[src/rtl/sync_event_pkg.sv]
// Shared types and limits for the synchronizing edge/event detector.
package sync_event_pkg;

    typedef enum logic [1:0] {
        EDGE_RISE = 2'd0,
        EDGE_FALL = 2'd1,
        EDGE_BOTH = 2'd2
    } edge_mode_t;

    localparam int SYNC_STAGES_MIN = 2;
    localparam int SYNC_STAGES_MAX = 4;
    localparam int N_CH_MIN        = 1;
    localparam int N_CH_MAX        = 32;

    // Per-channel status bundle handed from a channel to the top.
    typedef struct packed {
        logic pulse;
        logic sticky;
        logic sticky_nxt;
        logic overrun;
    } ch_stat_t;

    // 0 and 1 both mean "accept the first differing sample".
    function automatic int deb_eff(input int d);
        return (d < 1) ? 1 : d;
    endfunction

    function automatic int cnt_w(input int d);
        return (d <= 1) ? 1 : $clog2(d + 1);
    endfunction

endpackage

[src/rtl/sync_event_ch.sv]
// One channel: synchronizer, debounce filter, edge detect, sticky/overrun flags.
module sync_event_ch
    import sync_event_pkg::*;
#(
    parameter int         SYNC_STAGES     = 2,
    parameter bit         POLARITY        = 1'b0,
    parameter edge_mode_t EDGE_MODE       = EDGE_RISE,
    parameter int         DEBOUNCE_CYCLES = 0,
    parameter bit         OUT_REG         = 1'b1
) (
    input  logic     clk,
    input  logic     rstn,
    input  logic     async_in,
    input  logic     clr,
    output ch_stat_t stat
);

    localparam int            DEB      = deb_eff(DEBOUNCE_CYCLES);
    localparam int            CW       = cnt_w(DEBOUNCE_CYCLES);
    localparam logic [CW-1:0] CNT_LAST = CW'(DEB - 1);
    localparam logic [CW-1:0] CNT_ONE  = CW'(1);

    (* async_reg = "true" *) logic meta_q;
    logic [SYNC_STAGES-1:1] tail_q;
    logic                   lvl;
    logic                   stable_q, stable_dly_q;
    logic [CW-1:0]          cnt_q;
    logic                   rise, fall, evt;
    logic                   sticky_q, overrun_q, sticky_d, overrun_d;
    logic                   pulse;

    // Chain resets to the inactive input level so release never fakes an edge.
    always_ff @(posedge clk) begin
        if (!rstn) begin
            meta_q <= POLARITY;
            tail_q <= {(SYNC_STAGES-1){POLARITY}};
        end else begin
            meta_q    <= async_in;
            tail_q[1] <= meta_q;
            for (int i = 2; i < SYNC_STAGES; i++) tail_q[i] <= tail_q[i-1];
        end
    end

    assign lvl = tail_q[SYNC_STAGES-1] ^ POLARITY;

    always_ff @(posedge clk) begin
        if (!rstn) begin
            stable_q     <= 1'b0;
            stable_dly_q <= 1'b0;
            cnt_q        <= '0;
        end else begin
            stable_dly_q <= stable_q;
            if (lvl == stable_q) begin
                cnt_q <= '0;
            end else if (cnt_q == CNT_LAST) begin
                stable_q <= lvl;
                cnt_q    <= '0;
            end else begin
                cnt_q <= cnt_q + CNT_ONE;
            end
        end
    end

    always_comb begin
        rise = stable_q & ~stable_dly_q;
        fall = ~stable_q & stable_dly_q;
        evt  = rise;
        case (EDGE_MODE)
            EDGE_FALL: evt = fall;
            EDGE_BOTH: evt = rise | fall;
            default:   evt = rise;
        endcase
    end

    // Set beats clear on both flags.
    assign sticky_d  = evt | (sticky_q & ~clr);
    assign overrun_d = (evt & sticky_q) | (overrun_q & ~clr);

    always_ff @(posedge clk) begin
        if (!rstn) begin
            sticky_q  <= 1'b0;
            overrun_q <= 1'b0;
        end else begin
            sticky_q  <= sticky_d;
            overrun_q <= overrun_d;
        end
    end

    if (OUT_REG) begin : g_oreg
        logic pulse_q;
        always_ff @(posedge clk) begin
            if (!rstn) pulse_q <= POLARITY;
            else       pulse_q <= evt ^ POLARITY;
        end
        assign pulse = pulse_q;
    end else begin : g_ocomb
        assign pulse = evt ^ POLARITY;
    end

    assign stat = '{pulse: pulse, sticky: sticky_q, sticky_nxt: sticky_d, overrun: overrun_q};

endmodule

[src/rtl/sync_event_detect.sv]
// Multi-channel async level synchronizer with debounce and one-shot event output.
module sync_event_detect
    import sync_event_pkg::*;
#(
    parameter int         N_CH            = 4,
    parameter int         SYNC_STAGES     = 2,
    parameter int         POLARITY        = 0,
    parameter edge_mode_t EDGE_MODE       = EDGE_RISE,
    parameter int         DEBOUNCE_CYCLES = 0,
    parameter int         OUT_REG         = 1
) (
    input  logic            clk,
    input  logic            rstn,
    input  logic [N_CH-1:0] async_in,
    input  logic [N_CH-1:0] clr,
    output logic [N_CH-1:0] out_pulse,
    output logic [N_CH-1:0] sticky,
    output logic [N_CH-1:0] overrun,
    output logic            any_event
);

    if (N_CH < N_CH_MIN || N_CH > N_CH_MAX) begin : g_bad_nch
        $error("sync_event_detect: N_CH %0d outside 1..32", N_CH);
    end
    if (SYNC_STAGES < SYNC_STAGES_MIN || SYNC_STAGES > SYNC_STAGES_MAX) begin : g_bad_sync
        $error("sync_event_detect: SYNC_STAGES %0d outside 2..4", SYNC_STAGES);
    end
    if (POLARITY != 0 && POLARITY != 1) begin : g_bad_pol
        $error("sync_event_detect: POLARITY must be 0 or 1");
    end
    if (OUT_REG != 0 && OUT_REG != 1) begin : g_bad_oreg
        $error("sync_event_detect: OUT_REG must be 0 or 1");
    end
    if (DEBOUNCE_CYCLES < 0) begin : g_bad_deb
        $error("sync_event_detect: DEBOUNCE_CYCLES must be >= 0");
    end
    if (EDGE_MODE != EDGE_RISE && EDGE_MODE != EDGE_FALL && EDGE_MODE != EDGE_BOTH) begin : g_bad_mode
        $error("sync_event_detect: illegal EDGE_MODE");
    end

    ch_stat_t [N_CH-1:0] stat;
    logic     [N_CH-1:0] sticky_nxt;

    for (genvar g = 0; g < N_CH; g++) begin : g_ch
        sync_event_ch #(
            .SYNC_STAGES     (SYNC_STAGES),
            .POLARITY        (POLARITY[0]),
            .EDGE_MODE       (EDGE_MODE),
            .DEBOUNCE_CYCLES (DEBOUNCE_CYCLES),
            .OUT_REG         (OUT_REG[0])
        ) u_ch (
            .clk      (clk),
            .rstn     (rstn),
            .async_in (async_in[g]),
            .clr      (clr[g]),
            .stat     (stat[g])
        );
        assign out_pulse[g]  = stat[g].pulse;
        assign sticky[g]     = stat[g].sticky;
        assign overrun[g]    = stat[g].overrun;
        assign sticky_nxt[g] = stat[g].sticky_nxt;
    end

    // Built from next-state sticky so it rises and falls with the sticky bits.
    always_ff @(posedge clk) begin
        if (!rstn) any_event <= 1'b0;
        else       any_event <= |sticky_nxt;
    end

endmodule

[config.mk]
export PLATFORM = asap7
export DESIGN_NAME = sync_event_detect
export DESIGN_NICKNAME = d
export VERILOG_FILES = /design/src/rtl/sync_event_pkg.sv /design/src/rtl/sync_event_ch.sv /design/src/rtl/sync_event_detect.sv
export SDC_FILE = /design/constraint.sdc
export NUM_CORES = 1
export LEC_CHECK = 0
export BUFFER_PORTS_ARGS = -buffer_cell BUFx2_ASAP7_75t_R
export CORE_MARGIN = 1
export CORE_UTILIZATION = 35
export CORNER = BC
export CTS_BUF_LIST = BUFx8_ASAP7_75t_R
export DETAILED_ROUTE_END_ITERATION = 7
export GPL_TIMING_DRIVEN = 0
export RECOVER_POWER = 25
export SETUP_SLACK_MARGIN = 40.0
export SYNTH_ARGS = -nofsm -noshare
export SYNTH_HDL_FRONTEND = slang
export SYNTH_HIERARCHICAL = 1
export SYNTH_MINIMUM_KEEP_SIZE = 0
export SYNTH_SLANG_ARGS = --single-unit
[constraint.sdc]
# times in ps, capacitances in fF
create_clock -name clk -period 150 [get_ports clk]
set_clock_uncertainty 10 [all_clocks]
set_input_delay 37.5 -clock clk [delete_from_list [all_inputs] [get_ports clk]]
set_output_delay 37.5 -clock clk [all_outputs]
set_load 0.5 [all_outputs]
==> impl_metrics.toml, run 1 <==
[run_status]
status = "finished with violations"
failed_checks = "negative setup slack"

[layout]
drive_above_1_share_pct = 56.4
area_growth_syn_to_layout_pct = 30.2
fin_nets = 165
layout_common_cells = "DFFHQNx1, BUFx3, INVx1"
layout_commonest_cell = "DFFHQNx1"
n_antenna_cell = 0

[place]
dp_slack_ps = -7.84
dpl.hpwl_microns = 150
port-buffer-count = 22
gp_congestion = 0.486

[global_routing]
use_m3_pct = 7.43
grt_use_total_pct = 3.69
busiest_layer = "M3"
gr-total-overflow = 0
grt_use_m2_pct = 5.75
use_m4_pct = 2.94
grt_pass1_vias = 961
grt_max_degree = 34
grt_pass1_wl_microns = 359

[cts]
path_clk_slew_ps = 11
cts_root_buffer = "BUFx8"
clock_sinks = 33
cts_buffers = 5
cts_tree = "done"
clk_latency_ps = 35
htreeDepth = 2
cts_hold_buf = 0
cts_buffer_depth = 2

[yosys]
synth.area.top_cells = "DFFHQNx1, AND2x4, BUFx2"
ys_seq_elements = 33
syn_inst = 120
syn_area_sq_um = 17.0
syn-num-nets = 130
synth_top_area_share_pct = 56.5
yosys_warnings = 36
post-synth-top-area-cell = "DFFHQNx1"
ys_seq_area_share_pct = 56.5
avgSynthCellArea_sq_um = 0.142
synth.distinct_cells = 13

[critical_path]
path_cells = "INVx4 -> BUFx3 -> BUFx3"
cp.depth = 3
r2r_slack_ps = -0.5
max_stage_delay_ps = 44
path_buf_inv = 3
path_max_fanout = 2
critical_path_arrival_ps = 109
rr_startpoint = "g_ch[1].u_ch/sticky_q$_SDFF_PN0_"
critPathMostFrequentCell = "BUFx3"
critPathKind = "reg2out"
r2r_cells = 6
cp_top_family = "flip-flops"
startpoint = "g_ch[1].u_ch/sticky_q$_SDFF_PN0_"
cp-start-kind = "flip-flop"
reg2reg_to = "any_event$_SDFF_PN0_"
cp.required_ps = 103
crit_end = "sticky[1]"
crit_slowest_cell = "DFFHQNx1"
end_kind = "primary output"

[floorplanning]
core_sq_um = 46.7
die_h_microns = 8.98
num_rows = 25
io_pins = 23
dieArea_sq_um = 80.6
start_util_pct = 36.5
die_x_microns = 8.98

[flow_run]
drv_cap = 0

[timing]
rsz0062_at_grt = "true"
fin_crit_ps = 157
slew_headroom_pct = 70.1
setup_slack_ps = -6.86
fmax_mhz = 6380
finalMaxSlewViolations = 0
hold_viol = 0
fin_crit_sh_pct = 105
setup_viol_count_final = 9
worstMarginPinSlew_ps = 95.7
finalSetupTns_ps = -29.6

[drt]
wirelength_microns = 209
post_drt_wl_per_cell_microns = 1.01
postRouteAntennaNets = 0
route.detailed.drc = 0
firstDrtPassIters = 2
dr_total_vias = 927
drt_iter0_drc = 12
vias_per_cell = 4.50

[power_and_ir_drop]
p_total_uw = 695
ir_drop_v = 0.00725
power_leakage_uw = 0.0147
p_per_area_nw_per_um2 = 31300

[hold_path]
hp-class = "in2reg"
repair_timing:
item                       CTS  global route
hold endpoints to repair     0             0
setup buffers                6             0
pin swaps                    4             1
resized for setup           28             2
setup endpoints to repair   18            22
gates cloned                 0             0
cell type report:
class / instances / area [sq um]
Sequential cell: 33 / 9.62
Clock buffer: 5 / 0.875
Inverter: 25 / 1.27
Multi-Input combinational cell: 42 / 4.80
Timing Repair Buffer: 28 / 2.46
Clock inverter: 3 / 0.160
Buffer: 16 / 1.36
Tie cell: 4 / 0.175
Tap cell: 50 / 1.46
Fill cell: 233 / 24.5
cell families after synthesis:
logic type      count (synthesis)  share of synthesized area, %
buf+inv                        41                          14.3
flops                          33                          56.5
simple gates                   30                          18.6
compound gates                 12                          9.59
other cells                     4                          1.03
cell usage after synthesis:
cell type and instances:
DFFHQNx1 33, TIELOx1 4, INVx1 21, OR4x1 1, OA211x2 4, INVx4 4, AND3x1 4, AND2x2 12
AO33x2 4, AO22x2 4, BUFx2 16, AND2x4 9, NAND2x1 4
state kept, by name, indices dropped and copies added, names as in the netlist:
name,cells
any_event,1
g_ch.u_ch/stable_q,4
g_ch.u_ch/meta_q,4
g_ch.u_ch/stable_dly_q,4
g_ch.u_ch/sticky_q,4
g_ch.u_ch/overrun_q,4
g_ch.u_ch/cnt_q,4
g_ch.u_ch/lvl,4
g_ch.u_ch/g_oreg.pulse_q,4
where the power goes:
group	internal, uW	switching, uW	total, uW
logic	44.9	26.2	71.1
clock network	156	113	269
registers	347	7.31	355
total	548	146	695
how the worst min path moves through the flow:
stage | start | end | slack (ps) | cells after the start
after floorplan | g_ch[0].u_ch/stable_dly_q$_SDFF_PN0_ | g_ch[0].u_ch/g_oreg.pulse_q$_SDFF_PN0_ | 28 | 1
after global placement | g_ch[1].u_ch/stable_dly_q$_SDFF_PN0_ | g_ch[1].u_ch/g_oreg.pulse_q$_SDFF_PN0_ | 28 | 1
after detailed placement | g_ch[0].u_ch/stable_dly_q$_SDFF_PN0_ | g_ch[0].u_ch/g_oreg.pulse_q$_SDFF_PN0_ | 30 | 1
after CTS | async_in[1] | g_ch[1].u_ch/meta_q$_SDFF_PN0_ | 3 | 2
after global routing | async_in[3] | g_ch[3].u_ch/meta_q$_SDFF_PN0_ | 2 | 2
final | async_in[3] | g_ch[3].u_ch/meta_q$_SDFF_PN0_ | 4 | 2
metal layers:
metal,wire length [microns],share of wire [%]
M7,0,0
M6,0,0
M5,12,5.7
M4,23,11
M3,100,48
M2,72,34
stage by stage:
step | util (%) | hold WS, ps | instance area, sq um | instances
after floorplan | - | 27.7 | 17.0 | 120
after global placement | 43.1 | 28.3 | 20.1 | 192
after detailed placement | 43.1 | 29.6 | 20.1 | 192
after CTS | 47.4 | 3.45 | 22.1 | 206
after global routing | 47.5 | 2.40 | 22.2 | 206
final | 47.5 | 3.63 | 22.2 | 206
Power figures use the tool's default switching activity.
==> inputs of run 2 (changes only) <==
CORE_ASPECT_RATIO = 1.5   (was unset)
==> impl_metrics.toml, run 2 (synthesized netlist as in run 1, its figures left out) <==
[floorplanning]
die_x_microns = 7.70
io_pins = 23
die_h_microns = 10.5
dieArea_sq_um = 81.1
num_rows = 31
core_sq_um = 47.0
start_util_pct = 36.2

[cts]
cts_buffers = 5
cts_tree = "done"
cts_hold_buf = 0
htreeDepth = 2
clock_sinks = 33
clk_latency_ps = 35
cts_root_buffer = "BUFx8"
cts_buffer_depth = 2
path_clk_slew_ps = 11

[timing]
fmax_mhz = 6380
worstMarginPinSlew_ps = 91.7
setup_viol_count_final = 8
fin_crit_ps = 157
hold_viol = 0
slew_headroom_pct = 71.4
finalMaxSlewViolations = 0
setup_slack_ps = -6.81
fin_crit_sh_pct = 105
rsz0062_at_grt = "true"

[power_and_ir_drop]
p_per_area_nw_per_um2 = 31300
seqPwrFrac_pct = 49.2
power_leakage_uw = 0.0153
power_switching_uw = 142
switching_share_pct = 19.7
p_int_uw = 579
ir_drop_v = 0.0148
clkPwrFrac_pct = 40.2
combPwrFrac_pct = 10.6

[global_routing]
grt_use_total_pct = 3.41
gr-total-overflow = 0
grt_pass1_vias = 940
grt_max_degree = 34
grt_pass1_wl_microns = 339

[hold_path]
hold-path-endpoint = "g_ch[3].u_ch/meta_q$_SDFF_PN0_"
hp-class = "in2reg"
min-delay-start = "async_in[3]"
holdPathStages = 2

[critical_path]
cp-start-kind = "flip-flop"
end_kind = "primary output"
critPathKind = "reg2out"
critical_path_arrival_ps = 109
cp.required_ps = 103
path_max_fanout = 2
r2r_cells = 6
reg2reg_to = "any_event$_SDFF_PN0_"
r2r_slack_ps = 2
rr_startpoint = "g_ch[1].u_ch/sticky_q$_SDFF_PN0_"

[drt]
post_drt_wl_per_cell_microns = 0.918
wirelength_microns = 202
drt_iter0_drc = 24
route.detailed.drc = 0
m2_length_microns = 66
vias_per_cell = 4.12
route.m3.wl_microns = 104
firstDrtPassIters = 3
wl_m4_microns = 19
dr_total_vias = 906
postRouteAntennaNets = 0

[layout]
nFillCells = 241
instances_no_fill = 220
n_antenna_cell = 0
drive_above_1_share_pct = 57.0
layout_commonest_cell = "DFFHQNx1"
area_growth_syn_to_layout_pct = 35.2
fin_nets = 168
layout_common_cells = "DFFHQNx1, BUFx3, INVx1"
final_core_util_pct = 49.0

[run_status]
status = "finished with violations"
failed_checks = "negative setup slack"

[place]
gp_congestion = 0.482
dp_slack_ps = -7.90
dp.cells = 204
dpl.hpwl_microns = 149
port-buffer-count = 22

[flow_run]
drv_cap = 0
==> run 2: how the worst max path moves through the flow <==
stage,endpoint,startpoint,slack [ps],cells past startpoint
after floorplan,any_event$_SDFF_PN0_,g_ch[1].u_ch/sticky_q$_SDFF_PN0_,14,5
after global placement,g_ch[0].u_ch/overrun_q$_SDFF_PN0_,rstn,-7,3
after detailed placement,g_ch[0].u_ch/overrun_q$_SDFF_PN0_,rstn,-8,3
after CTS,sticky[2],g_ch[2].u_ch/sticky_q$_SDFF_PN0_,-6,3
after global routing,sticky[3],g_ch[3].u_ch/sticky_q$_SDFF_PN0_,-9,3
final,sticky[2],g_ch[2].u_ch/sticky_q$_SDFF_PN0_,-7,3
==> run 2: what timing repair did <==
action,CTS,global route
pin swaps,5,0
endpoints found under the setup margin,18,22
gates resized for setup,29,7
setup buffers,7,2
==> run 2: critical path: stages (launching register included) <==
cell and delay, ps:
DFFHQNx1 44, INVx4 7, BUFx3 12, BUFx3 11
==> run 2: layout make-up <==
cell class	count	area [sq um]	share of cell area (%)
flip-flops and latches	33	9.62	41.8
tie cells	4	0.175	0.760
plain buffers	16	1.36	5.89
clock buffers	6	1.05	4.56
repair buffers	31	2.90	12.6
well taps	62	1.81	7.85
clock inverters	1	0.0437	0.190
inverters	25	1.27	5.51
multi-input cells	42	4.80	20.8
==> run 2: power by group through the flow <==
stage	Sequential [uW]	Clock, uW	Combinational, uW
after CTS	355	293	73.4
after global routing	355	302	79.9
after global placement	363	0	60.6
after floorplan	363	0	42.8
after detailed placement	364	0	61.6
final	355	289	76.4
==> run 2: stage by stage <==
step	total power (uW)	hold WS (ps)	instance area (sq um)	TNS [ps]
finish	720	3.92	23.0	-25.4
global route	737	2.84	23.0	-46.9
CTS	721	3.94	22.6	-28.0
detailed placement	425	29.6	20.4	-29.5
global placement	424	28.3	20.4	-22.1
floorplan	406	27.7	17.0	0
==> run 2: metal layers <==
| metal | vias up | track usage [%] | share of wire, % |
|---|---|---|---|
| M7 | - | 0 | 0 |
| M6 | 0 | 0 | 0 |
| M5 | 0 | 2.19 | 5.9 |
| M4 | 14 | 2.46 | 9.4 |
| M3 | 32 | 7.49 | 51 |
| M2 | 437 | 4.43 | 33 |
| M1 | 423 | - | - |
==> inputs of run 3 (changes only) <==
REMOVE_ABC_BUFFERS = 1   (was unset)
==> impl_metrics.toml, run 3 (synthesized netlist as in run 1, its figures left out) <==
[layout]
seqCellArea_sq_um = 9.62
n_antenna_cell = 0
area_growth_syn_to_layout_pct = 24.6
layout_common_cells = "DFFHQNx1, INVx1, BUFx3"
final_core_util_pct = 45.1
fin_nets = 151
nFillCells = 224
layout_commonest_cell = "DFFHQNx1"
drive_above_1_share_pct = 52.1
multiInputGateArea_sq_um = 4.80
final_cell_area_sq_um = 21.2

[cts]
cts_buffers = 5
clk_latency_ps = 35
htreeDepth = 2
path_clk_slew_ps = 10
cts_root_buffer = "BUFx8"
cts_buffer_depth = 2
cts_tree = "done"
clock_sinks = 33
cts_hold_buf = 0

[timing]
finalMaxSlewViolations = 0
fin_crit_ps = 145
hold_viol = 0
rsz0062_at_grt = "true"
fmax_mhz = 6890
setup_viol_count_final = 0
fin_crit_sh_pct = 96.7
whs_ps = 4.13
slew_headroom_pct = 67.7
worstMarginPinSlew_ps = 103

[place]
dpl.hpwl_microns = 151
placed_cell_area_sq_um = 19.3
gp_congestion = 0.488
port-buffer-count = 22

[power_and_ir_drop]
clkPwrFrac_pct = 38.4
switching_share_pct = 20.5
p_per_area_nw_per_um2 = 31900
p_int_uw = 538
power_switching_uw = 139
combPwrFrac_pct = 9.2
seqPwrFrac_pct = 52.4
p_total_uw = 677
power_leakage_uw = 0.0135
ir_drop_v = 0.0133

[drt]
dr_total_vias = 874
post_drt_wl_per_cell_microns = 1.03
firstDrtPassIters = 2
vias_per_cell = 4.33
drt_iter0_drc = 33
route.detailed.drc = 0
wirelength_microns = 208
postRouteAntennaNets = 0

[critical_path]
cp.required_ps = 103
reg2reg_to = "any_event$_SDFF_PN0_"
r2r_cells = 5
path_max_fanout = 2
r2r_slack_ps = 14
critPathKind = "reg2out"
critical_path_arrival_ps = 98
end_kind = "primary output"
cp-start-kind = "flip-flop"
rr_startpoint = "g_ch[3].u_ch/sticky_q$_SDFF_PN0_"

[global_routing]
gr-total-overflow = 0
grt_pass1_vias = 871
grt_use_total_pct = 3.49
grt_max_degree = 34
grt_pass1_wl_microns = 348

[hold_path]
min-delay-start = "async_in[0]"
holdPathStages = 2
hp-class = "in2reg"
hold-path-endpoint = "g_ch[0].u_ch/meta_q$_SDFF_PN0_"

[floorplanning]
start_util_pct = 36.2
io_pins = 23
num_rows = 31
core_sq_um = 47.0
die_x_microns = 7.70
dieArea_sq_um = 81.1
die_h_microns = 10.5

[flow_run]
drv_cap = 0

[run_status]
status = "finished clean"
==> run 3: final cells by class <==
class / instances / share of cell area, %
sequential: 33 / 45.4
multi-input combinational: 42 / 22.6
timing repair buffer: 30 / 12.3
tap: 62 / 8.52
inverter: 25 / 5.98
clock buffer: 5 / 4.12
tie: 4 / 0.825
clock inverter: 1 / 0.275
==> run 3: worst max-delay path by stage <==
| stage | startpoint | to | slack (ps) | cells past startpoint |
|---|---|---|---|---|
| 2_1_floorplan | g_ch[1].u_ch/sticky_q$_SDFF_PN0_ | any_event$_SDFF_PN0_ | 26 | 4 |
| 3_3_place_gp | rstn | g_ch[2].u_ch/overrun_q$_SDFF_PN0_ | -6 | 3 |
| 3_5_place_dp | rstn | g_ch[2].u_ch/overrun_q$_SDFF_PN0_ | -9 | 3 |
| 4_1_cts | g_ch[2].u_ch/sticky_q$_SDFF_PN0_ | sticky[2] | 4 | 2 |
| 5_1_grt | g_ch[0].u_ch/sticky_q$_SDFF_PN0_ | sticky[0] | 3 | 2 |
| 6_report | g_ch[0].u_ch/sticky_q$_SDFF_PN0_ | sticky[0] | 5 | 2 |
==> run 3: power groups by stage <==
stage | clock, uW | sequential (uW) | combinational, uW
finish | 260 | 355 | 62.5
global route | 274 | 355 | 65.6
CTS | 264 | 355 | 60.3
detailed placement | 0 | 363 | 54.3
global placement | 0 | 363 | 53.2
floorplan | 0 | 363 | 35.5
==> run 3: timing repair <==
item / 4_1_cts / 5_1_grt
gates resized for setup: 16 / 0
setup buffers: 4 / 4
setup endpoints to repair: 18 / 20
pin swaps: 2 / 4
==> run 3: stage by stage <==
stage	setup TNS (ps)	worst slack, ps	instances
5_1_grt	0	2.51	202
4_1_cts	0	4.09	198
2_1_floorplan	0	26.4	104
3_3_place_gp	-19.5	-5.80	188
3_5_place_dp	-33.9	-8.98	188
6_report	0	4.88	202
==> run 3: critical path: stages (launching register included) <==
cell	delay, ps
DFFHQNx1	43
INVx4	8
BUFx3	12
==> run 3: layer usage <==
metal,vias to the layer above,global-route usage (%),wire length [microns]
M3,36,6.74,102
M7,-,0,0
M1,388,-,-
M2,434,6.01,74
M6,0,0,0
M4,16,2.15,17
M5,0,2.24,14
